==> src/rtl/wb_sched.sv <==
// -----------------------------------------------------------------------------
// wb_sched -- write-back scheduler for a single register-file write port.
//
// The pipeline WB slot and a long-latency unit (MUL/DIV) share one RF write
// port. Long-latency results wait in a 2-entry FIFO. The pipeline normally has
// priority. When the FIFO head has waited STARVE_LIMIT cycles while the
// pipeline keeps writing, the scheduler enters a one-cycle FORCE state. In
// that cycle it stalls the pipeline and drains the FIFO head.
//
// Optional feature: define WB_SCHED_BYPASS_EN to let a long-latency result
// write the RF directly (no FIFO trip) when the FIFO is empty, the pipeline is
// idle and the scheduler is not in FORCE.
//
// Ports
//   clk            clock, rising edge
//   rst_n          asynchronous active-low reset
//   pipe_valid     pipeline WB slot holds a write
//   pipe_rd        pipeline destination register
//   pipe_is_load   1: write pipe_mem_data, 0: write pipe_result
//   pipe_result    ALU result
//   pipe_mem_data  load data
//   pipe_stall     pipeline must hold its WB slot this cycle
//   lu_valid       long-latency unit offers a result
//   lu_rd          long-latency destination register
//   lu_data        long-latency result
//   lu_ready       scheduler accepts the lu result this cycle
//   rf_we          RF write enable (registered)
//   rf_waddr       RF write address (registered)
//   rf_wdata       RF write data (registered)
// -----------------------------------------------------------------------------
module wb_sched #(
    parameter int unsigned STARVE_LIMIT = 4
) (
    input  logic        clk,
    input  logic        rst_n,
    input  logic        pipe_valid,
    input  logic [4:0]  pipe_rd,
    input  logic        pipe_is_load,
    input  logic [63:0] pipe_result,
    input  logic [63:0] pipe_mem_data,
    output logic        pipe_stall,
    input  logic        lu_valid,
    input  logic [4:0]  lu_rd,
    input  logic [63:0] lu_data,
    output logic        lu_ready,
    output logic        rf_we,
    output logic [4:0]  rf_waddr,
    output logic [63:0] rf_wdata
);

    typedef enum logic [0:0] {
        ST_NORMAL = 1'b0,
        ST_FORCE  = 1'b1
    } state_t;

    localparam logic [2:0] STARVE_LIM_C = 3'(STARVE_LIMIT);

    state_t      state_r;
    state_t      state_nxt_s;
    logic [4:0]  fifo_rd_r   [0:1];
    logic [63:0] fifo_data_r [0:1];
    logic        wr_ptr_r;
    logic        rd_ptr_r;
    logic [1:0]  count_r;
    logic [2:0]  age_r;

    logic        fifo_empty_s;
    logic [4:0]  head_rd_s;
    logic [63:0] head_data_s;
    logic        push_s;
    logic        pop_s;
    logic        bypass_s;
    logic        sel_valid_s;
    logic [4:0]  sel_addr_s;
    logic [63:0] sel_data_s;
    logic        sel_we_s;

    assign fifo_empty_s = (count_r == 2'd0);
    assign head_rd_s    = fifo_rd_r[rd_ptr_r];
    assign head_data_s  = fifo_data_r[rd_ptr_r];
    // Ready depends only on the registered count, never on a same-cycle pop.
    assign lu_ready     = (count_r < 2'd2);
    assign push_s       = lu_valid && lu_ready && !bypass_s;
    assign pipe_stall   = (state_r == ST_FORCE);
    // A destination of x0 is never written, but the source is still consumed.
    assign sel_we_s     = sel_valid_s && (sel_addr_s != 5'd0);

    // Write-source selection and next-state decision.
    always_comb begin
        state_nxt_s = state_r;
        sel_valid_s = 1'b0;
        sel_addr_s  = 5'd0;
        sel_data_s  = 64'd0;
        pop_s       = 1'b0;
        bypass_s    = 1'b0;
        case (state_r)
            ST_FORCE: begin
                // Entered only with a non-empty FIFO; the empty test is a guard.
                if (!fifo_empty_s) begin
                    sel_valid_s = 1'b1;
                    sel_addr_s  = head_rd_s;
                    sel_data_s  = head_data_s;
                    pop_s       = 1'b1;
                end else begin
                    sel_valid_s = 1'b0;
                end
                state_nxt_s = ST_NORMAL;
            end
            ST_NORMAL: begin
                if (pipe_valid) begin
                    sel_valid_s = 1'b1;
                    sel_addr_s  = pipe_rd;
                    sel_data_s  = pipe_is_load ? pipe_mem_data : pipe_result;
                    if (!fifo_empty_s && (age_r >= STARVE_LIM_C)) begin
                        state_nxt_s = ST_FORCE;
                    end else begin
                        state_nxt_s = ST_NORMAL;
                    end
                end else if (!fifo_empty_s) begin
                    sel_valid_s = 1'b1;
                    sel_addr_s  = head_rd_s;
                    sel_data_s  = head_data_s;
                    pop_s       = 1'b1;
                end else begin
`ifdef WB_SCHED_BYPASS_EN
                    if (lu_valid) begin
                        sel_valid_s = 1'b1;
                        sel_addr_s  = lu_rd;
                        sel_data_s  = lu_data;
                        bypass_s    = 1'b1;
                    end else begin
                        bypass_s    = 1'b0;
                    end
`else
                    sel_valid_s = 1'b0;
`endif
                end
            end
            default: begin
                state_nxt_s = ST_NORMAL;
            end
        endcase
    end

    // Scheduler state register.
    always_ff @(posedge clk or negedge rst_n) begin
        if (!rst_n) begin
            state_r <= ST_NORMAL;
        end else begin
            state_r <= state_nxt_s;
        end
    end

    // FIFO storage, pointers and occupancy; a simultaneous push and pop keeps
    // the count and queues the new entry behind the surviving head.
    always_ff @(posedge clk or negedge rst_n) begin
        if (!rst_n) begin
            for (int i = 0; i < 2; i++) begin
                fifo_rd_r[i]   <= 5'd0;
                fifo_data_r[i] <= 64'd0;
            end
            wr_ptr_r <= 1'b0;
            rd_ptr_r <= 1'b0;
            count_r  <= 2'd0;
        end else begin
            if (push_s) begin
                fifo_rd_r[wr_ptr_r]   <= lu_rd;
                fifo_data_r[wr_ptr_r] <= lu_data;
                wr_ptr_r              <= ~wr_ptr_r;
            end else begin
                wr_ptr_r <= wr_ptr_r;
            end
            if (pop_s) begin
                rd_ptr_r <= ~rd_ptr_r;
            end else begin
                rd_ptr_r <= rd_ptr_r;
            end
            case ({push_s, pop_s})
                2'b10:   count_r <= count_r + 2'd1;
                2'b01:   count_r <= count_r - 2'd1;
                default: count_r <= count_r;
            endcase
        end
    end

    // Head age: counts cycles the head waits unserved, saturating at 7.
    always_ff @(posedge clk or negedge rst_n) begin
        if (!rst_n) begin
            age_r <= 3'd0;
        end else if (pop_s || fifo_empty_s) begin
            age_r <= 3'd0;
        end else if (age_r != 3'd7) begin
            age_r <= age_r + 3'd1;
        end else begin
            age_r <= age_r;
        end
    end

    // Registered RF write port.
    always_ff @(posedge clk or negedge rst_n) begin
        if (!rst_n) begin
            rf_we    <= 1'b0;
            rf_waddr <= 5'd0;
            rf_wdata <= 64'd0;
        end else begin
            rf_we    <= sel_we_s;
            rf_waddr <= sel_addr_s;
            rf_wdata <= sel_data_s;
        end
    end

endmodule
==> config.mk <==
export PLATFORM = asap7
export DESIGN_NAME = wb_sched
export DESIGN_NICKNAME = d
export VERILOG_FILES = /design/src/rtl/wb_sched.sv
export SDC_FILE = /design/constraint.sdc
export NUM_CORES = 1
export LEC_CHECK = 0
export BUFFER_PORTS_ARGS = -buffer_cell BUFx2_ASAP7_75t_R
export CAP_MARGIN = 30
export CORE_ASPECT_RATIO = 0.75
export CORE_UTILIZATION = 56
export CORNER = BC
export CTS_BUF_LIST = BUFx4_ASAP7_75t_R BUFx8_ASAP7_75t_R
export DETAILED_ROUTE_END_ITERATION = 8
export GPL_TIMING_DRIVEN = 1
export PLACE_DENSITY = 0.81
export SLEW_MARGIN = 40
export SYNTH_ARGS = -nofsm -noshare
export SYNTH_HDL_FRONTEND = slang
export SYNTH_SLANG_ARGS = --single-unit
==> constraint.sdc <==
# times in ps, capacitances in fF
create_clock -name clk -period 220 [get_ports clk]
set_clock_uncertainty 5 [all_clocks]
set_input_delay 22 -clock clk [delete_from_list [all_inputs] [get_ports clk]]
set_output_delay 22 -clock clk [all_outputs]
set_load 10 [all_outputs]
# Word-level counts from Yosys, hierarchy flattened
# Cells that the tools add are included.
# totals
latch_bits	0
register_bits	216
inputBits	207
memories	0
ram_bits	0
mem_bits_ro	0
wordCells	68
# classes
div_mod_pow	0
n_mul	0
n_lt_le_gt_ge	5
shifts	0
n_reduce_logical	10
n_bitwise	5
n_mux	30
add_sub_neg	3
n_eq_ne	3
# ops
cell	count
64-bit 2-to-1 mux	7
128-bit bitwise mux	1
64-bit one-hot mux with 2 select lines	1
64-bit demux with 1-bit select	1
5-bit 2-to-1 mux	6
10-bit bitwise mux	1
5-bit one-hot mux with 2 select lines	1
3-bit 2-to-1 mux	2
1-bit one-hot mux with 2 select lines	3
5-bit demux with 1-bit select	1
1-bit 2-to-1 mux	5
5-bit nonzero test	1
2-bit >= comparator, second input constant	2
1-bit logical AND	4
1-bit inverter with 2-bit output	2
2-bit one-hot mux with 2 select lines	1
2-bit nonzero test	2
3-bit by 1-bit adder with 3-bit output, second input constant	1
3-bit >= comparator, second input constant	1
3-bit inequality test, second input constant	1
1-bit inverter	3
2-bit by 1-bit adder with 2-bit output, second input constant	1
2-bit by 1-bit == test with 1-bit output, second input constant	1
2-bit == test, second input constant	1
6 further kinds	6

# Depth between registers and ports, before layout
# Gate-level depths: netlist of run 1.
# depth
word_depth	9
mapped_depth	6

# Worst setup path after synthesis of run 1
# Ideal clock, no wire load.
# synth_path
path_kind	flip-flop to flip-flop
startpoint	register count_r[1]
endpoint	register fifo_data_r[18] (netlist name)
setup_slack_ps	5.2
setup_ps	14.8
n_path_buf	2
t_arrival_ps	195.1
required_time_ps	200.2
path_stages_with_launch	7
cell_sequence	DFFASRHQNx1 -> AND2x2 -> AND2x2 -> BUFx3 -> BUFx3 -> NOR2x1 -> AO21x1
# synth_between
elab_chain_cells	2
# synth_rtl
element	line	rtl
from (decl)	64	logic [1:0] count_r;
from (signal assigned)	179	2'b10: count_r <= count_r + 2'd1;
from (signal assigned)	180	2'b01: count_r <= count_r - 2'd1;
from (signal assigned)	181	default: count_r <= count_r;
2-bit less-than comparator	82	assign lu_ready = (count_r < 2'd2);
1-bit logical AND	83	assign push_s = lu_valid && lu_ready && !bypass_s;
to (signal, indexed assignment)	168	fifo_data_r[wr_ptr_r] <= lu_data;
to (decl)	61	logic [63:0] fifo_data_r [0:1];
# No other way between the ends.
# A chain may end at the register's enable or synchronous reset.

# Worst setup path after layout of run 1
# layout_path
startpoint	register state_r (netlist: pipe_stall)
endpoint	output pipe_stall
# layout_rtl
element	line	rtl
from (decl)	58	state_t state_r;
from (signal assigned)	150	state_r <= state_nxt_s;
to (decl)	41	output logic pipe_stall,
# No word-level cell between the ends.

==> results of run 1 <==
cell families (layout without fill, tap and decap cells):
family | Yosys count | count (layout)
buffers and inverters | 228 | 1121
AOI/OAI and AO/OA | 345 | 345
and+or+nand+nor | 287 | 287
xor gates and xnor gates | 4 | 4
other | 1 | 216
DFF | 216 | 216
cell usage after synthesis (all sizes together):
| cell type | instances |
|---|---|
| AND2 | 66 |
| AND3 | 5 |
| AO21 | 269 |
| AO32 | 67 |
| AOI211 | 1 |
| AOI22 | 1 |
| BUF | 83 |
| DFFASRHQN | 216 |
| INV | 145 |
| NAND2 | 7 |
| NOR2 | 204 |
| OA21 | 5 |
| OA211 | 2 |
| OR2 | 2 |
| OR3 | 1 |
| OR4 | 2 |
| TIEHI | 1 |
| XNOR2 | 3 |
| XOR2 | 1 |
final timing paths:
kind / depth (start not counted) / startpoint / end / slack (ps)
max: 3 / pipe_stall / pipe_stall / 9
min: 5 / pipe_mem_data[30] / rf_wdata[30] / 3
max reg2reg: 6 / count_r[1] / fifo_data_r[106] / 17
min reg2reg: 1 / age_r[0] / age_r[1] / 44
max in group asynchronous: 6 / rst_n / rf_wdata[20] / 128
min in group asynchronous: 5 / rst_n / fifo_data_r[124] / 7
routing by layer:
metal / up-vias / global-route usage / part of all wire
M2: 7860 / 0.310 / 0.27
M7: - / 0 / 0.00061
M5: 2 / 0.0318 / 0.050
M6: 2 / 0 / 0
M1: 5497 / - / -
M3: 1601 / 0.284 / 0.53
M4: 240 / 0.0389 / 0.15
what timing repair did:
action,CTS,global route
endpoints found under the setup margin,1,0
endpoints found under the hold margin,272,82
hold buffers,335,291
setup buffers,1,0
gates resized for setup,3,0
tightest hold or removal path, stage by stage:
cell and delay, ps:
BUFx2 10, AND2x2 13, AO21x1 14, BUFx2 14, AO32x1 18
power by group through the flow:
stage	registers (W)	clock network (W)	logic, W
2_1_floorplan	0.00282	0	0.00285
3_3_place_gp	0.00285	0	0.00333
3_5_place_dp	0.00286	0	0.00337
4_1_cts	0.00283	0.00107	0.00378
5_1_grt	0.00289	0.00112	0.00432
6_report	0.00286	0.00109	0.00421
registers in the layout, indices dropped and copies added (netlist names):
| register | count |
|---|---|
| fifo_data_r | 128 |
| rf_wdata | 64 |
| fifo_rd_r | 10 |
| rf_waddr | 5 |
| age_r | 3 |
| count_r | 2 |
| pipe_stall | 1 |
| rd_ptr_r | 1 |
| rf_we | 1 |
| wr_ptr_r | 1 |
stage by stage:
step | instance area [sq um] | setup slack [ps]
5_1_grt | 235 | 2.06
6_report | 235 | 8.65
3_3_place_gp | 183 | 43.1
2_1_floorplan | 162 | 5.19
4_1_cts | 213 | 10.8
3_5_place_dp | 183 | 40.9
placed cells by master, fill, tap and decap left out:
| cell | instances |
|---|---|
| AND3x4 | 1 |
| BUFx2 | 903 |
| BUFx4 | 13 |
| AND3x1 | 4 |
| TIEHIx1 | 216 |
| BUFx3 | 21 |
| AOI22x1 | 1 |
| OA21x2 | 5 |
| BUFx16f | 1 |
| BUFx8 | 22 |
| OR3x1 | 1 |
| BUFx12 | 1 |
| NOR2x1 | 204 |
| DFFASRHQNx1 | 216 |
| INVx5 | 1 |
| AO32x1 | 67 |
| OA211x2 | 2 |
| NAND2x1 | 7 |
| XNOR2x2 | 3 |
| AOI211x1 | 1 |
| INVx1 | 145 |
| AND2x2 | 65 |
| OR2x2 | 2 |
| BUFx6f | 14 |
| OR4x1 | 2 |
| XOR2x2 | 1 |
| AND2x4 | 1 |
| AO21x1 | 269 |
area by class of cell:
cell class	instances	area (sq um)	area share
Sequential cell	216	81.9	0.349
Timing Repair Buffer	942	70.5	0.300
Multi-Input combinational cell	636	58.4	0.249
Tie cell	216	9.45	0.0403
Inverter	145	6.34	0.0270
Clock buffer	33	4.97	0.0212
Tap cell	104	3.03	0.0129
Clock inverter	1	0.102	0.000435
==> summary.txt, run 1 <==
Seq/Total Area, Yosys: 0.536
Cts bufs inserted: 24
Top cells by area, synth: DFFASRHQNx1 (54%), AO21x1 (15%), NOR2x1 (12%), AO32x1 (5.1%), INVx1 (4.2%)
Overall power: 0.00816 W
#FFs+latches synth: 216
Syn-to-layout area delta: 53.6%
Nets: 2388
Initial core utilization: 0.572
Outcome: finished clean
CP cell instances: BUFx12 -> INVx1 -> BUFx2
DP Cell Count: 1630
Syn. warnings: 1
Vias after detailed routing: 15200
Synth top area share: 0.536
Largest net degree at the start of global routing: 71
Biggest area consumer among synthesized cells: DFFASRHQNx1
Hold Crit Class: input pin to register
CP delay by family, top: buffers and inverters
Tcrit/Tclk final: 0.961
Crit end category: output port
Global-route wire length before repair: 6110 um
Clk Latency, worst-skew pair: 71 ps
Diode count: 0
Gr ovfl total: 0
Clock power frac: 0.133
Max-slew violation count: 0
Achievable Freq: 4730 MHz
Die height: 16.3 um
Wire length on M2: 1320 um
Antenna-violating nets left: 0
WP buf/inv: 3
Synth cell types: 21
Max Cap Violations: 0
Final Routed Wirelength: 4940 um
Die area: 344 sq um
Mapped cell area: 153 sq um
Avg WL per Cell: 2.15 um
Crit Path Category: register to output port
Post-route minimum period: 211 ps
Final design utilization: 0.879
M4 routed WL: 743 um
Syn Area/Cell: 0.141 sq um
Filler instances: 906
Row count: 52
Slowest CP cell: DFFASRHQNx1
Clock transition at path regs: 12 ps
All-Layer GR Usage: 0.135
Vias in the first global route: 12600
Leakage: 111 nW
Core area: 267 sq um
Area share of xor/xnor cells in the synthesized design: 0.00420
Max-slew headroom: 0.602
Internal power: 0.00492 W
Net Sw Frac: 0.397
# IOs: 279
Main combinational cell family by area after synthesis: compound AO/OA/AOI/OAI gates
Port buffer count: 278
Worst Setup Start Kind: register
Max incr delay on CP: 46 ps
Longest Clk Path Bufs: 3
M3 Wirelength: 2620 um
Non-Filler Instances: 2293
Residual DRC: 0
Post-synthesis cell count: 1081
Worst Tran Pin Value: 127 ps
Hold WS: 3.01 ps
H-Tree Depth: 1
Critical Path RT: 193 ps
Adder-cell share of the synthesized area: 0
Post-DP HPWL: 2430 um
Compound-Gate Fraction of Synth Area: 0.212
Die X: 21.1 um
Final Hold Viols: 0
Clock Tree Root: BUFx4
Routability cong.: 0.562
CP Max Fanout: 36
Simple-Gate Fraction of Synth Area: 0.165
CTS Sinks: 216
Reg power frac: 0.351
CTS tree: done
Maximum vdd ir drop: 0.0110 V
Arrival @ worst endpoint: 184 ps
Post-Route Setup TNS: 0 ps
Psw: 0.00324 W
Gate power share: 0.516
Vias per Instance: 6.63
RSZ-0062 raised after global routing: false
Power Density: 34800 nW/um^2
Initial DRC count: 376
Final setup fails: 0
Share of cells above drive strength 1: 0.482
DR pass1 iterations: 4
No activity file was read; power rests on OpenSTA's default activity.
==> run 2: changes to the inputs <==
==> constraint.sdc (replaced) <==
# times in ps, capacitances in fF
create_clock -name clk -period 220 [get_ports clk]
set_clock_uncertainty 5 [all_clocks]
set_input_delay 66 -clock clk [delete_from_list [all_inputs] [get_ports clk]]
set_output_delay 66 -clock clk [all_outputs]
set_load 10 [all_outputs]
==> run 2 against run 1 <==
Effect of this change:
- the run now ends with negative setup slack unresolved
- register-to-register slack better by 11 ps
- via count shrank 25%
- wire length decreased by 32%
- fmax shrank 4.2%
- setup slack lost 9.2 ps
- critical path type unchanged
- die area unchanged
==> summary.txt, run 2 (same netlist as run 1, synthesis figures left out) <==
Outcome: complete, but fails checks (was finished clean)
Violations in the final reports: negative setup slack
Post-DP HPWL: 2450 um (was 2430 um)
Worst r2r src: count_r[1] (unchanged)
Longest Clk Path Bufs: 3 (unchanged)
CP cell instances: INVx1 -> BUFx6f (was BUFx12 -> INVx1 -> BUFx2)
Slowest CP cell: DFFASRHQNx1 (unchanged)
Top reg by flops: fifo_data_r (unchanged)
Most frequent cells in the layout: AO21x1 (269), BUFx2 (233), DFFASRHQNx1 (216), TIEHIx1 (216), NOR2x1 (204) (was BUFx2 (903), AO21x1 (269), DFFASRHQNx1 (216), TIEHIx1 (216), NOR2x1 (204))
Critical Path RT: 149 ps (was 193 ps)
Min-Delay Endpoint: fifo_data_r[111] (was rf_wdata[30])
Crit Path Category: register to output port (unchanged)
Largest net degree at the start of global routing: 56 (was 71)
Residual DRC: 0 (unchanged)
Hold WS: 3.39 ps (was 3.01 ps)
Max Cap Violations: 0 (unchanged)
Vias per Instance: 6.73 (was 6.63)
Commonest non-fill, non-tap cell in the layout: AO21x1 (was BUFx2)
Port buffer count: 278 (unchanged)
Avg WL per Cell: 1.99 um (was 2.15 um)
M3 GRT Util: 0.220 (was 0.284)
Max incr delay on CP: 48 ps (was 46 ps)
Overall power: 0.00755 W (was 0.00816 W)
Clk Latency, worst-skew pair: 71 ps (about the same)
Reg2Reg Depth: 6 (unchanged)
Vias in the first global route: 10600 (was 12600)
Syn-to-layout area delta: 26.4% (was 53.6%)
Crit end category: output port (unchanged)
WHS Path Cells: 2 (was 5)
Arrival @ worst endpoint: 150 ps (was 184 ps)
M2 Use GR: 0.281 (was 0.310)
Vias after detailed routing: 11400 (was 15200)
Die X: 21.1 um (unchanged)
Max-slew violation count: 0 (unchanged)
Core area: 267 sq um (unchanged)
All-Layer GR Usage: 0.116 (was 0.135)
Leakage: 87.6 nW (was 111 nW)
RSZ-0062 raised after global routing: true (was false)
Max-slew headroom: 0.679 (was 0.602)
Diode count: 0 (unchanged)
Die area: 344 sq um (unchanged)
WP buf/inv: 2 (was 3)
Top Registers: fifo_data_r x128, rf_wdata x64, fifo_rd_r x10 (unchanged)
Clock transition at path regs: 13 ps (was 12 ps)
Nets: 1778 (was 2388)
Worst Setup Start Kind: register (unchanged)
Post-route minimum period: 221 ps (was 211 ps)
Fin area: 193 sq um (was 235 sq um)
Worst R2R Setup Slack: 28 ps (was 17 ps)
Die height: 16.3 um (unchanged)
Achievable Freq: 4530 MHz (was 4730 MHz)
Gr ovfl total: 0 (unchanged)
CTS tree: done (unchanged)
Cts bufs inserted: 24 (unchanged)
Final Routed Wirelength: 3360 um (was 4940 um)
Share of cells above drive strength 1: 0.286 (was 0.482)
CP delay by family, top: flip-flops (was buffers and inverters)
Final WS setup: -0.563 ps (was 8.65 ps)
Final setup fails: 1 (was 0)
GR peak layer: M2 (unchanged)
DP Area: 184 sq um (was 183 sq um)
CTS Sinks: 216 (unchanged)
Filler instances: 1406 (was 906)
HP Start: lu_data[47] (was pipe_mem_data[30])
CP Depth: 2 (was 3)
Initial core utilization: 0.572 (unchanged)
Tcrit/Tclk final: 1.00 (was 0.961)
Row count: 52 (unchanged)
Clock Tree Root: BUFx4 (unchanged)
Power Density: 39100 nW/um^2 (was 34800 nW/um^2)
Final design utilization: 0.724 (was 0.879)
Initial DRC count: 271 (was 376)
R2r endpoint: fifo_data_r[42] (was fifo_data_r[106])
CP Max Fanout: 2 (was 36)
Max reg flops: 128 (unchanged)
Antenna-violating nets left: 0 (unchanged)
Hold Crit Class: input pin to register (unchanged)
Maximum vdd ir drop: 0.00870 V (was 0.0110 V)
DR pass1 iterations: 4 (unchanged)
Routability cong.: 0.550 (was 0.562)
Final Hold Viols: 0 (unchanged)
# IOs: 279 (unchanged)
Pre-CTS setup slack: 17.2 ps (was 40.9 ps)
H-Tree Depth: 1 (unchanged)
Global-route wire length before repair: 5210 um (was 6110 um)
Worst Tran Pin Value: 103 ps (was 127 ps)
M4 Usage GRT: 0.0424 (was 0.0389)
-- run 2: changes by cell type in the layout (fill, tap and decap cells not counted), moves of 6 or more --
cell / before / now
BUFx2: 903 / 233
BUFx3: 21 / 67
BUFx8: 22 / 28
BUFx6f: 14 / 29
-- run 2: repair_timing --
action / in CTS / in global routing
endpoints found under the hold margin: 5 / 19
setup endpoints to repair: 7 / 57
setup buffers: 2 / 0
gates resized for setup: 8 / 67
pin swaps: 0 / 0
hold buffers: 1 / 13
-- run 2: where the power goes --
group | total (W) | internal, W | switching [W]
sequential | 0.00283 | 0.00237 | 0.000464
combinational | 0.00350 | 0.00155 | 0.00195
clock | 0.00121 | 0.000712 | 0.000500
-- run 2: stage by stage --
step | TNS (ps) | std cells
2_1_floorplan | 0 | 1296
5_1_grt | -11.7 | 1691
6_report | -0.563 | 1691
4_1_cts | -3.60 | 1678
3_5_place_dp | 0 | 1633
3_3_place_gp | 0 | 1633
-- run 2: worst max path at each step --
stage / from / slack [ps] / endpoint
2_1_floorplan: count_r[1] / 5 / fifo_data_r[18]
3_3_place_gp: pipe_is_load / 22 / rf_wdata[62]
3_5_place_dp: pipe_is_load / 17 / rf_wdata[62]
4_1_cts: pipe_stall / -4 / pipe_stall
5_1_grt: pipe_stall / -8 / pipe_stall
6_report: pipe_stall / -0.6 / pipe_stall
-- run 2: metal layers --
layer  share of wire  wire length (um)
M5             0.051               171
M3              0.44              1490
M7                 0                 0
M2              0.34              1140
M4              0.17               559
M6                 0                 0
-- run 2: final cells by class --
| type | count | area (sq um) | area share |
|---|---|---|---|
| clock buffers | 41 | 6.23 | 0.0322 |
| clock inverters | 1 | 0.0583 | 0.000302 |
| repair buffers | 332 | 27.7 | 0.144 |
| flip-flops and latches | 216 | 81.9 | 0.424 |
| inverters | 145 | 6.34 | 0.0328 |
| tie cells | 216 | 9.45 | 0.0489 |
| multi-input cells | 636 | 58.4 | 0.302 |
| well taps | 104 | 3.03 | 0.0157 |
-- run 2: worst register-to-register path, stage by stage, from the launching register on --
cell	delay (ps)
DFFASRHQNx1	46
BUFx3	21
AND2x2	19
AND2x4	22
BUFx6f	32
NOR2x1	17
AO21x1	13
==> run 3: changes to the inputs <==
--- a/config.mk
+++ b/config.mk
@@ -5,15 +5,16 @@
 export SDC_FILE = /design/constraint.sdc
 export NUM_CORES = 1
 export LEC_CHECK = 0
+export ABC_AREA = 1
 export BUFFER_PORTS_ARGS = -buffer_cell BUFx2_ASAP7_75t_R
 export CAP_MARGIN = 30
 export CORE_ASPECT_RATIO = 0.75
-export CORE_UTILIZATION = 56
+export CORE_UTILIZATION = 57
 export CORNER = BC
 export CTS_BUF_LIST = BUFx4_ASAP7_75t_R BUFx8_ASAP7_75t_R
 export DETAILED_ROUTE_END_ITERATION = 8
 export GPL_TIMING_DRIVEN = 1
-export PLACE_DENSITY = 0.81
+export PLACE_DENSITY = 0.82
 export SLEW_MARGIN = 40
 export SYNTH_ARGS = -nofsm -noshare
 export SYNTH_HDL_FRONTEND = slang
==> constraint.sdc (replaced) <==
# times in ps, capacitances in fF
create_clock -name clk -period 220 [get_ports clk]
set_clock_uncertainty 5 [all_clocks]
set_input_delay 22 -clock clk [delete_from_list [all_inputs] [get_ports clk]]
set_output_delay 22 -clock clk [all_outputs]
set_load 1 [all_outputs]
==> run 3 against run 2 <==
Effect of this change:
- the flow now finishes without violations
- worst hold slack lost 0.17 ps
- die area grew 1.7%
- final cell count grew 33%
- setup slack gained 11 ps
- combinational power grew 8.9%
- clock power shrank 5%
- fmax grew 5.3%
- synthesized cell count shrank 6.4%
- largest power group unchanged
- highest routed layer unchanged
==> summary.txt, run 3 <==
Initial DRC count: 314 (was 271)
Worst Tran Pin Value: 125 ps (was 103 ps)
Residual DRC: 0 (unchanged)
Post-Route Setup TNS: 0 ps (was -0.563 ps)
M4 routed WL: 654 um (was 559 um)
Worst R2R Setup Slack: 11 ps (was 28 ps)
Initial core utilization: 0.577 (was 0.572)
Longest Clk Path Bufs: 3 (unchanged)
Row count: 53 (was 52)
Synth cell types: 26 (was 21)
All-Layer GR Usage: 0.130 (was 0.116)
Max Cap Violations: 0 (unchanged)
H-Tree Depth: 1 (unchanged)
Clock Tree Root: BUFx4 (unchanged)
Worst Setup Start Kind: register (unchanged)
Worst r2r src: count_r[1] (unchanged)
Antenna-violating nets left: 0 (unchanged)
Seq/Total Area, Yosys: 0.517 (was 0.536)
Post-DP HPWL: 2380 um (was 2450 um)
Tcrit/Tclk final: 0.952 (was 1.00)
Post-synth top cells: DFFASRHQNx1 (216), NAND2x1 (144), OA21x2 (137), AND2x2 (129), INVx1 (77) (was AO21x1 (269), DFFASRHQNx1 (216), NOR2x1 (204), INVx1 (145), BUFx2 (74))
R2r endpoint: rf_wdata[29] (was fifo_data_r[42])
Critical Path RT: 271 ps (was 149 ps)
Vias after detailed routing: 14700 (was 11400)
Clk Latency, worst-skew pair: 71 ps (about the same)
Maximum vdd ir drop: 0.0139 V (was 0.00870 V)
Syn. warnings: 1 (unchanged)
Vias per Instance: 6.56 (was 6.73)
Syn Area/Cell: 0.156 sq um (was 0.141 sq um)
DP Cell Count: 1572 (was 1633)
M3 Wirelength: 2460 um (was 1490 um)
Global-route wire length before repair: 5960 um (was 5210 um)
Outcome: finished clean (was complete, but fails checks)
Share of cells above drive strength 1: 0.602 (was 0.286)
Max-slew violation count: 0 (unchanged)
Vias in the first global route: 12200 (was 10600)
Die area: 349 sq um (was 344 sq um)
Top Registers: fifo_data_r x128, rf_wdata x64, fifo_rd_r x10 (unchanged)
Synth async-reset ratio: 1.00 (unchanged)
Final Routed Wirelength: 4670 um (was 3360 um)
Die height: 16.4 um (was 16.3 um)
Synth top area share: 0.517 (was 0.536)
CP Max Fanout: 30 (was 2)
Arrival @ worst endpoint: 260 ps (was 150 ps)
Cts bufs inserted: 24 (unchanged)
Crit end category: register (was output port)
Diode count: 0 (unchanged)
Final Hold Viols: 0 (unchanged)
Most frequent cells in the layout: BUFx2 (907), DFFASRHQNx1 (216), TIEHIx1 (216) (was AO21x1 (269), BUFx2 (233), DFFASRHQNx1 (216), TIEHIx1 (216), NOR2x1 (204))
DR pass1 iterations: 4 (unchanged)
Max reg flops: 128 (unchanged)
# IOs: 279 (unchanged)
Final setup fails: 0 (was 1)
Hold Crit Class: input pin to asynchronous set/reset pin (was input pin to register)
Post-synthesis cell count: 1012 (was 1081)
Biggest area consumer among synthesized cells: DFFASRHQNx1 (unchanged)
Non-Filler Instances: 2241 (was 1691)
Wire length on M2: 1350 um (was 1140 um)
Clock transition at path regs: 13 ps (about the same)
Mapped cell area: 158 sq um (was 153 sq um)
CTS Sinks: 216 (unchanged)
Nets: 2330 (was 1778)
RSZ-0062 raised after global routing: false (was true)
Routability cong.: 0.543 (was 0.550)
Gr ovfl total: 0 (unchanged)
Syn-to-layout area delta: 50.5% (was 26.4%)
Post-route minimum period: 209 ps (was 221 ps)
Overall power: 0.00791 W (was 0.00755 W)
Leakage: 122 nW (was 87.6 nW)
Most common cell in the netlist: DFFASRHQNx1 (was AO21x1)
Reg2Reg Depth: 7 (was 6)
Ys flop type: DFFASRHQNx1 (unchanged)
Commonest non-fill, non-tap cell in the layout: BUFx2 (was AO21x1)
Die X: 21.2 um (was 21.1 um)
Max-slew headroom: 0.611 (was 0.679)
Port buffer count: 278 (unchanged)
CTS tree: done (unchanged)
Largest net degree at the start of global routing: 49 (was 56)
#FFs+latches synth: 216 (unchanged)
Power Density: 33200 nW/um^2 (was 39100 nW/um^2)
Top cells by area, synth: DFFASRHQNx1 (52%), OA21x2 (8.8%), NAND2x1 (8.0%), AND2x2 (7.1%), AOI21x1 (4.9%) (was DFFASRHQNx1 (54%), AO21x1 (15%), NOR2x1 (12%), AO32x1 (5.1%), INVx1 (4.2%))
Core area: 274 sq um (was 267 sq um)
Crit Path Category: register to register (was register to output port)
Avg WL per Cell: 2.08 um (was 1.99 um)
Top reg by flops: fifo_data_r (unchanged)
Achievable Freq: 4770 MHz (was 4530 MHz)
## run 3: how the worst max path moves through the flow
stage	start	end	slack [ps]	depth (start not counted)
2_1_floorplan	count_r[1]	fifo_data_r[67]	41	6
3_3_place_gp	count_r[1]	fifo_data_r[78]	25	5
3_5_place_dp	count_r[1]	fifo_data_r[75]	21	5
4_1_cts	count_r[1]	fifo_data_r[71]	6	6
5_1_grt	count_r[1]	rf_wdata[35]	7	7
6_report	count_r[1]	rf_wdata[29]	11	7
## run 3: stage by stage
| step | cell area [sq um] | hold WS, ps | util | setup slack [ps] |
|---|---|---|---|---|
| floorplan | 168 | 0.0965 | - | 41.5 |
| global placement | 187 | 31.1 | 0.680 | 25.0 |
| detailed placement | 187 | 31.5 | 0.680 | 20.9 |
| CTS | 216 | -38.6 | 0.787 | 6.46 |
| global route | 238 | 2.88 | 0.869 | 6.71 |
| finish | 238 | 3.22 | 0.869 | 10.5 |
## run 3: cell type report
type / count / area (sq um)
well taps: 106 / 3.09
tie cells: 216 / 9.45
fillers: 908 / 36.0
inverters: 82 / 3.70
clock buffers: 38 / 5.63
flip-flops and latches: 216 / 81.9
repair buffers: 942 / 70.4
multi-input cells: 641 / 64.2
## run 3: worst max-delay path: stages, from the launching register on
cell	delay (ps)
DFFASRHQNx1	49
BUFx3	22
NAND2x2	14
NAND2x2	11
INVx3	27
BUFx6f	26
AO22x2	19
BUFx2	13
## run 3: repair_timing
action,CTS,global route
endpoints found under the hold margin,298,95
setup endpoints to repair,0,7
resized for setup,0,1
hold buffers,325,305
setup buffers,0,1
## run 3: per-layer routing
| metal | global-route usage | share of wire | up-vias |
|---|---|---|---|
| M1 | - | - | 5309 |
| M2 | 0.299 | 0.29 | 7775 |
| M3 | 0.272 | 0.53 | 1408 |
| M4 | 0.0375 | 0.14 | 205 |
| M5 | 0.0317 | 0.045 | 0 |
| M6 | 0 | 0 | 0 |
| M7 | 0 | 0 | - |
## run 3: cell families (layout without fill, tap and decap cells)
group                  Yosys count  in the layout  synth area share
AO/OA/AOI/OAI                  342            342             0.235
buffers and inverters          154           1062            0.0774
flip-flops                     216            216             0.517
XOR/XNOR                         4              4           0.00405
other                            1            216          0.000276
AND/OR/NAND/NOR                295            295             0.166
## run 3: power breakdown
part           internal [W]  total [W]  switching, W  leakage (nW)
sequential          0.00247    0.00296      0.000485          26.0
clock              0.000641    0.00115      0.000506          4.72
combinational       0.00212    0.00381       0.00168          91.1
